[src/rtl/sram_init_sequencer.sv]
// sram_init_sequencer: fills a single-port cache SRAM with INIT_VALUE after
// reset or on flush, then passes client requests through to the macro and
// returns read data with a valid strobe, holding it stable between reads.
module sram_init_sequencer #(
    parameter int unsigned ADDR_W = 6,
    parameter int unsigned DATA_W = 88,
    parameter int unsigned MASK_W = 4,
    parameter logic [DATA_W-1:0] INIT_VALUE = '0
) (
    input  logic              clock,
    input  logic              reset,
    input  logic              flush_req,
    output logic              init_done,
    input  logic              req_valid,
    output logic              req_ready,
    input  logic              req_write,
    input  logic [ADDR_W-1:0] req_addr,
    input  logic [MASK_W-1:0] req_wmask,
    input  logic [DATA_W-1:0] req_wdata,
    output logic              rsp_valid,
    output logic [DATA_W-1:0] rsp_rdata,
    output logic [ADDR_W-1:0] sram_addr,
    output logic              sram_en,
    output logic              sram_wmode,
    output logic [MASK_W-1:0] sram_wmask,
    output logic [DATA_W-1:0] sram_wdata,
    input  logic [DATA_W-1:0] sram_rdata
);

    localparam int unsigned DEPTH = 1 << ADDR_W;
    localparam logic [ADDR_W-1:0] LAST_ADDR = ADDR_W'(DEPTH - 1);

    typedef enum logic {
        ST_INIT = 1'b0,
        ST_RUN  = 1'b1
    } state_t;

    state_t            state, state_nxt;
    logic [ADDR_W-1:0] cnt, cnt_nxt;
    logic              rd_pend, rd_pend_nxt;
    logic [DATA_W-1:0] hold, hold_nxt;
    logic              accept;

    // State, sweep counter, pending-read flag and held read data.
    always_ff @(posedge clock) begin
        if (reset) begin
            state   <= ST_INIT;
            cnt     <= '0;
            rd_pend <= 1'b0;
            hold    <= '0;
        end else begin
            state   <= state_nxt;
            cnt     <= cnt_nxt;
            rd_pend <= rd_pend_nxt;
            hold    <= hold_nxt;
        end
    end

    // Next state and macro/client outputs; the macro port is a pass-through in RUN.
    always_comb begin
        state_nxt   = state;
        cnt_nxt     = cnt;
        rd_pend_nxt = 1'b0;
        accept      = 1'b0;
        sram_en     = 1'b0;
        sram_wmode  = 1'b0;
        sram_wmask  = '0;
        sram_wdata  = '0;
        sram_addr   = '0;
        req_ready   = 1'b0;
        init_done   = 1'b0;

        unique case (state)
            ST_INIT: begin
                sram_en    = 1'b1;
                sram_wmode = 1'b1;
                sram_wmask = '1;
                sram_addr  = cnt;
                sram_wdata = INIT_VALUE;
                cnt_nxt    = cnt + ADDR_W'(1);
                // flush_req is deliberately not looked at: the sweep never restarts
                if (cnt == LAST_ADDR) begin
                    state_nxt = ST_RUN;
                    cnt_nxt   = '0;
                end
            end
            ST_RUN: begin
                init_done = 1'b1;
                req_ready = !flush_req;
                sram_addr = req_addr;
                accept    = req_valid && !flush_req;
                sram_en   = accept;
                if (accept) begin
                    sram_wmode = req_write;
                    sram_wmask = req_wmask;
                    sram_wdata = req_wdata;
                end
                rd_pend_nxt = accept && !req_write;
                if (flush_req) begin
                    state_nxt = ST_INIT;
                    cnt_nxt   = '0;
                end
            end
            default: begin
                state_nxt = ST_INIT;
                cnt_nxt   = '0;
            end
        endcase

        // Reset is synchronous, so quiet the outputs directly while it is held.
        if (reset) begin
            sram_en    = 1'b0;
            sram_wmode = 1'b0;
            sram_wmask = '0;
            sram_wdata = '0;
            req_ready  = 1'b0;
            init_done  = 1'b0;
        end
    end

    // Response path: live macro data on the read-follow cycle, held value otherwise.
    always_comb begin
        hold_nxt  = rd_pend ? sram_rdata : hold;
        rsp_valid = rd_pend && !reset;
        rsp_rdata = hold;
        if (reset) begin
            rsp_rdata = '0;
        end else if (rd_pend) begin
            rsp_rdata = sram_rdata;
        end
    end

endmodule
[config.mk]
export PLATFORM = asap7
export DESIGN_NAME = sram_init_sequencer
export DESIGN_NICKNAME = d
export VERILOG_FILES = /design/src/rtl/sram_init_sequencer.sv
export SDC_FILE = /design/constraint.sdc
export NUM_CORES = 1
export LEC_CHECK = 0
export BUFFER_PORTS_ARGS = -buffer_cell BUFx4_ASAP7_75t_R
export CORE_MARGIN = 1.2
export CORE_UTILIZATION = 33
export CORNER = TC
export CTS_BUF_LIST = BUFx4_ASAP7_75t_R BUFx8_ASAP7_75t_R
export DETAILED_ROUTE_END_ITERATION = 10
export GPL_TIMING_DRIVEN = 0
export HOLD_SLACK_MARGIN = 3.0
export PLACE_DENSITY = 0.67
export SYNTH_ARGS = -nofsm -noshare
export SYNTH_HDL_FRONTEND = slang
export SYNTH_SLANG_ARGS = --single-unit
[constraint.sdc]
# times in ps, capacitances in fF
create_clock -name clock -period 210 [get_ports clock]
set_clock_uncertainty 20 [all_clocks]
set_input_delay 31.5 -clock clock [delete_from_list [all_inputs] [get_ports clock]]
set_output_delay 31.5 -clock clock [all_outputs]
set_load 1 [all_outputs]
==> flow_metrics.env, run 1 <==
export IMPL_final_min_period_over_clock_period=1.594
export IMPL_gpl_final_weighted_congestion=0.5980
export IMPL_final_area_sq_um=142.6
export IMPL_final_min_clock_period_ps=334.6
export IMPL_count_of_antenna_violating_nets_left_after_detailed_routing=0
export IMPL_relSlewSlack=0.8014
export IMPL_io_pin_count=382
export IMPL_placedInstanceArea_sq_um=108.9
export IMPL_maximum_number_of_pins_on_one_net_before_global_route_repair=16
export IMPL_dieArea_sq_um=272.5
export IMPL_cts_sinks=96
export IMPL_fin_hold_ws_ps=-47.72
export IMPL_numCtsBuffers=9
export IMPL_first_global_vias=7704
export IMPL_chipHeight_um=16.51
export IMPL_die_w_um=16.51
export IMPL_m3WireLength_um=1395
export IMPL_io_buffer_count=379
export IMPL_dr_max_layer_used="M5"
export IMPL_rsz_0062_raised_after_global_routing="yes"
export IMPL_grtUsageTotal=0.1223
export IMPL_max_freq_mhz=2988
export IMPL_row_cnt=51
export IMPL_kind_of_start_point_of_the_critical_path="flop"
export IMPL_detail_route_wirelength_um=2925
export IMPL_tritoncts="done"
export IMPL_worst_skew_pair_late_latency_ps=65
export IMPL_layout_core_utilization=0.7375
export IMPL_remaining_drc_errors=0
export IMPL_crit_fanout=8
export IMPL_synthesis_nets=665
export IMPL_postCtsHoldBufs=174
export IMPL_status="finished, violations left"
export IMPL_data_arrival_time_of_the_worst_path_ps=283
export IMPL_register_share_of_total_power=0.523
export IMPL_num_antenna_cells=0
export IMPL_finalNetCount=1272
export IMPL_routed_wirelength_normalized_by_instance_count_um=2.464
export IMPL_final_hold_violation_count=3
export IMPL_overflow=0
export IMPL_timing_critical_path_to_type="primary output"
export IMPL_clock_path_buffers=2
export IMPL_irDropWorstVdd_v=0.002647
export IMPL_floorplan_initialDensity=0.3397
export IMPL_viasPerCell=6.357
export IMPL_ys_warn_count=1
export IMPL_core_sq_um=193.3
export IMPL_cellLeakagePower_nw=204.4
export IMPL_power_combinational_fraction=0.199
export IMPL_detailroute_via_count=7546
export IMPL_power_internal_uw=784.5
export IMPL_clock_power_share=0.278
export IMPL_ys_ff_latch=96
export IMPL_first_pass_grt_wire_length_um=4130
export IMPL_regArea_sq_um=27.99
export IMPL_synth_sequential_area_ratio=0.4262
export IMPL_dpl_worst_slack_ps=-61.12
export IMPL_failed_checks="negative hold slack, negative setup slack"
export IMPL_cts_root_buffer="BUFx4"
export IMPL_clock_transition_at_the_register_clock_pins_on_the_worst_setup_and_hold_paths_after_cts_ps=27
export IMPL_power_mw=1.032
export IMPL_multi_input_area_sq_um=39.21
export IMPL_drt_first_iter_violations=110
export IMPL_drt_pre_antenna_iters=4
export IMPL_cellPowerDensity_mw_per_mm2=7238
export IMPL_cap_violations=0
export IMPL_slew_viol_final=0
export IMPL_htree_levels=3
export IMPL_worst_pin_slew_ps=63.55
export IMPL_min_path_type="primary input to flop"
export IMPL_routedLengthm2_um=822
export IMPL_criticalPathCategory="flop to primary output"
export IMPL_netSwitchingFraction=0.2397
export IMPL_fillCellCount=855
export IMPL_synth_cell_type_count=27
export IMPL_m4_wirelength_um=567
export IMPL_synth_to_final_area_change_pct=117.1
export IMPL_number_of_setup_violations_in_the_final_report=274
export IMPL_postSynthCellCount=474
export IMPL_syn_mean_instance_area_sq_um=0.1386
export IMPL_worst_endpoint_required_ps=159
export IMPL_finalWorstSetupSlack_ps=-124.6
export IMPL_synthesis_area_sq_um=65.68
export IMPL_fraction_of_layout_cells_with_a_size_suffix_above_1=0.8175
export IMPL_detailedPlacementHpwl_um=2130
export IMPL_p_sw_uw=247.4
power by group through the flow:
| stage | Clock (mW) | Combinational, mW | Sequential, mW |
|---|---|---|---|
| final | 0.287 | 0.206 | 0.540 |
| after global routing | 0.306 | 0.213 | 0.540 |
| after CTS | 0.290 | 0.199 | 0.540 |
| after detailed placement | 0 | 0.142 | 0.564 |
| after global placement | 0 | 0.141 | 0.564 |
| after floorplan | 0 | 0.0342 | 0.564 |
final timing paths:
| path | to | startpoint | cells past startpoint | slack [ps] |
|---|---|---|---|---|
| worst max-delay path | sram_wdata[66] | state$_SDFF_PP0_ | 6 | -125 |
| worst min-delay path | state$_SDFF_PP0_ | reset | 2 | -48 |
| worst max register to register | cnt[2]$_SDFFE_PP0P_ | state$_SDFF_PP0_ | 7 | -27 |
| worst min register to register | hold[74]$_DFF_P_ | hold[74]$_DFF_P_ | 2 | 53 |
layout make-up:
class	count	area share
Multi-Input combinational cell	315	0.2750
Timing Repair inverter	1	0.0006136
Clock inverter	5	0.002761
Buffer	50	0.05491
Timing Repair Buffer	598	0.4380
Clock buffer	10	0.007669
Sequential cell	96	0.1963
Inverter	10	0.003886
Tap cell	102	0.02086
per-stage QoR:
step / cells / TNS, ps
after floorplan: 474 / -2002
after global placement: 955 / -8521
after detailed placement: 955 / -8696
after CTS: 1169 / -22893
after global routing: 1187 / -25049
final: 1187 / -22356
timing repair:
action / 4_1_cts / 5_1_grt
setup buffers: 17 / 14
endpoints found under the hold margin: 96 / 4
gates resized for setup: 214 / 203
gates cloned: 9 / 7
pin swaps: 38 / 32
endpoints found under the setup margin: 194 / 277
registers in the layout, indices dropped and copies added (netlist names):
| signal | count |
|---|---|
| cnt | 6 |
| state | 1 |
| rd_pend | 1 |
| hold | 88 |
synthesized netlist by cell type:
cell type   n  area, sq um
BUFx2      38        2.770
INVx2       2       0.1166
XNOR2x2     1       0.1604
OR2x6       1       0.1750
BUFx3       4       0.3499
AOI21x1     2       0.2333
BUFx12f     2       0.5249
AO32x1      2       0.2333
INVx1       8       0.3499
AO21x1      4       0.3499
AND3x2     89        9.083
DFFHQNx1   96        27.99
NAND2x1    91        7.961
AND3x1      1      0.08748
NOR2x2      1       0.1458
BUFx6f      9        1.312
OAI21x1     3       0.3499
NOR2x1      7       0.6124
AND4x1      1       0.1021
OA211x2    91        10.61
OR4x1       2       0.2041
AO211x2     1       0.2333
AND2x2      8       0.6998
AO33x2      1       0.1458
OA21x2      4       0.4082
OR3x1       4       0.3499
OR5x1       1       0.1166
cells by family after synthesis:
kind of cell / Yosys count / synth area share
buffers and inverters: 63 / 0.08257
AOI/OAI and AO/OA: 108 / 0.1913
and+or+nand+nor: 206 / 0.2974
xor gates and xnor gates: 1 / 0.002442
DFF: 96 / 0.4262
critical path, cell delays in order (launching register included):
cell	delay [ps]
DFFHQNx1	65
OR2x6	33
NOR2x2	17
BUFx12f	25
BUFx6f	21
AND3x2	27
BUFx4	24
metal layers:
metal  GRT usage  up-vias
M7             0        -
M6             0        0
M5       0.03794        0
M4        0.1043      181
M3        0.2512      636
M2        0.2054     3844
M1             -     2885
cells in the final DEF, fill, tap and decap left out, drive strengths merged:
cell type	n
AND2	8
AND3	90
AND4	1
AO21	4
AO211	1
AO32	2
AO33	1
AOI21	2
BUF	658
DFFHQN	96
INV	16
NAND2	91
NOR2	8
OA21	4
OA211	91
OAI21	3
OR2	1
OR3	4
OR4	2
OR5	1
XNOR2	1
Power figures use the tool's default switching activity.
==> run 2, diff against run 1 <==
==> constraint.sdc (replaced) <==
# times in ps, capacitances in fF
create_clock -name clock -period 297 [get_ports clock]
set_clock_uncertainty 20 [all_clocks]
set_input_delay 44.55 -clock clock [delete_from_list [all_inputs] [get_ports clock]]
set_output_delay 44.55 -clock clock [all_outputs]
set_load 1 [all_outputs]
==> flow_metrics.env, run 2 (same netlist as run 1, synthesis figures left out) <==
export IMPL_grtUsageTotal=0.1114
export IMPL_clock_path_buffers=2
export IMPL_synth_to_final_area_change_pct=91.96
export IMPL_max_freq_mhz=2891
export IMPL_crit_fanout=10
export IMPL_placedInstanceArea_sq_um=107.3
export IMPL_cap_violations=0
export IMPL_data_arrival_time_of_the_worst_path_ps=281
export IMPL_largest_register="hold"
export IMPL_slew_viol_final=0
export IMPL_irDropWorstVdd_v=0.002067
export IMPL_core_sq_um=193.3
export IMPL_final_area_sq_um=126.1
export IMPL_cellPowerDensity_mw_per_mm2=5688
export IMPL_kind_of_start_point_of_the_critical_path="flop"
export IMPL_multi_input_area_sq_um=35.44
export IMPL_drt_first_iter_violations=84
export IMPL_worst_pin_slew_ps=61.55
export IMPL_regArea_sq_um=28.01
export IMPL_io_buffer_count=379
export IMPL_finalWorstSetupSlack_ps=-48.86
export IMPL_drt_pre_antenna_iters=3
export IMPL_relSlewSlack=0.8076
export IMPL_clock_transition_at_the_register_clock_pins_on_the_worst_setup_and_hold_paths_after_cts_ps=27
export IMPL_worst_skew_pair_late_latency_ps=64
export IMPL_cellLeakagePower_nw=172.6
export IMPL_overflow=0
export IMPL_rsz_0062_raised_after_global_routing="yes"
export IMPL_place_detailed_instances=955
export IMPL_htree_levels=3
export IMPL_status="finished, violations left"
export IMPL_final_hold_violation_count=0
export IMPL_detail_route_wirelength_um=2562
export IMPL_number_of_setup_violations_in_the_final_report=190
export IMPL_maximum_number_of_pins_on_one_net_before_global_route_repair=16
export IMPL_fin_hold_ws_ps=8.475
export IMPL_routed_wirelength_normalized_by_instance_count_um=2.370
export IMPL_count_of_antenna_violating_nets_left_after_detailed_routing=0
export IMPL_chipHeight_um=16.51
export IMPL_first_pass_grt_wire_length_um=3776
export IMPL_tritoncts="done"
export IMPL_fillCellCount=912
export IMPL_largest_reg_flops=88
export IMPL_min_path_type="primary input to flop"
export IMPL_final_min_period_over_clock_period=1.165
export IMPL_dieArea_sq_um=272.5
export IMPL_final_min_clock_period_ps=345.9
export IMPL_num_antenna_cells=0
export IMPL_failed_checks="negative setup slack"
export IMPL_cts_sinks=96
export IMPL_die_w_um=16.51
export IMPL_numCtsBuffers=9
export IMPL_worst_endpoint_required_ps=232
export IMPL_viasPerCell=6.370
export IMPL_detailedPlacementHpwl_um=2095
export IMPL_detailroute_via_count=6886
export IMPL_criticalPathCategory="flop to primary output"
export IMPL_layout_cells_most_common="BUFx4"
export IMPL_floorplan_initialDensity=0.3397
export IMPL_finalNetCount=1165
export IMPL_fraction_of_layout_cells_with_a_size_suffix_above_1=0.7967
export IMPL_cts_root_buffer="BUFx4"
export IMPL_power_uw=717.1
export IMPL_io_pin_count=382
export IMPL_gpl_final_weighted_congestion=0.5895
export IMPL_largestRegisters="hold x88, cnt x6"
export IMPL_row_cnt=51
export IMPL_post_layout_nonfiller_instances=1081
export IMPL_timing_critical_path_to_type="primary output"
export IMPL_rrSetupSlack_ps=60
export IMPL_mostFrequentLayoutCells="BUFx4 (332), BUFx2 (116), DFFHQNx1 (95), OA211x2 (91), BUFx6f (73)"
export IMPL_remaining_drc_errors=0
export IMPL_first_global_vias=7063
[run 2: changes by cell type in the layout (fill, tap and decap cells not counted), moves of 3 or more]
cell,previous run,this run
BUFx12f,26,16
AND3x4,53,19
AND3x2,36,70
BUFx3,29,14
BUFx4f,55,2
BUFx6f,118,73
BUFx4,238,332
AND2x2,5,8
BUFx2,191,116
AND2x4,3,0
[run 2: stage by stage]
| stage | TNS, ps | setup WS, ps | utilization |
|---|---|---|---|
| after floorplan | 0 | 50.80 | - |
| after global placement | 0 | 2.476 | 0.5552 |
| after detailed placement | 0 | 2.907 | 0.5552 |
| after CTS | -8086 | -49.39 | 0.6382 |
| after global routing | -9796 | -59.69 | 0.6522 |
| final | -7771 | -48.86 | 0.6522 |
[run 2: per-layer routing]
layer	routed length, um	track usage	share of wire	vias to the layer above
M1	-	-	-	2672
M2	754	0.1917	0.29	3450
M3	1159	0.2230	0.45	585
M4	486	0.09165	0.19	179
M5	161	0.04113	0.063	0
M6	0	0	0	0
M7	0	0	0	-
[run 2: what timing repair did]
action | CTS | global route
endpoints found under the hold margin | 91 | 2
setup endpoints to repair | 190 | 190
setup buffers | 5 | 6
gates cloned | 6 | 1
hold buffers | 91 | 2
resized for setup | 178 | 48
pin swaps | 54 | 11
[run 2: power by group]
group          internal (mW)  leakage, nW  switching, mW
Combinational         0.0862          150         0.0362
Clock                 0.0846         1.96          0.128
Sequential             0.381         21.1       0.000830
Total                  0.552          173          0.165
[run 2: path summary, 6_finish.rpt]
check / to / startpoint / cells past startpoint
setup / recovery: sram_wdata[55] / state$_SDFF_PP0_ / 6
hold / removal: cnt[3]$_SDFFE_PP0P_ / flush_req / 3
setup reg to reg: state$_SDFF_PP0_ / cnt[2]$_SDFFE_PP0P_ / 4
hold reg to reg: hold[47]$_DFF_P_ / hold[47]$_DFF_P_ / 2
[run 2: area by class of cell]
cell class / instances / share of cell area
well taps: 102 / 0.02359
flip-flops and latches: 96 / 0.2221
plain buffers: 52 / 0.05516
clock buffers: 12 / 0.01029
repair buffers: 490 / 0.4010
inverters: 10 / 0.003932
multi-input cells: 315 / 0.2811
clock inverters: 4 / 0.002775
[run 2: worst max-delay path, cell delays in order (launching register included)]
cell and delay [ps]:
DFFHQNx1 67, OR2x6 34, NOR2x2 15, BUFx6f 22, BUFx6f 21, AND3x2 30
BUFx4 25
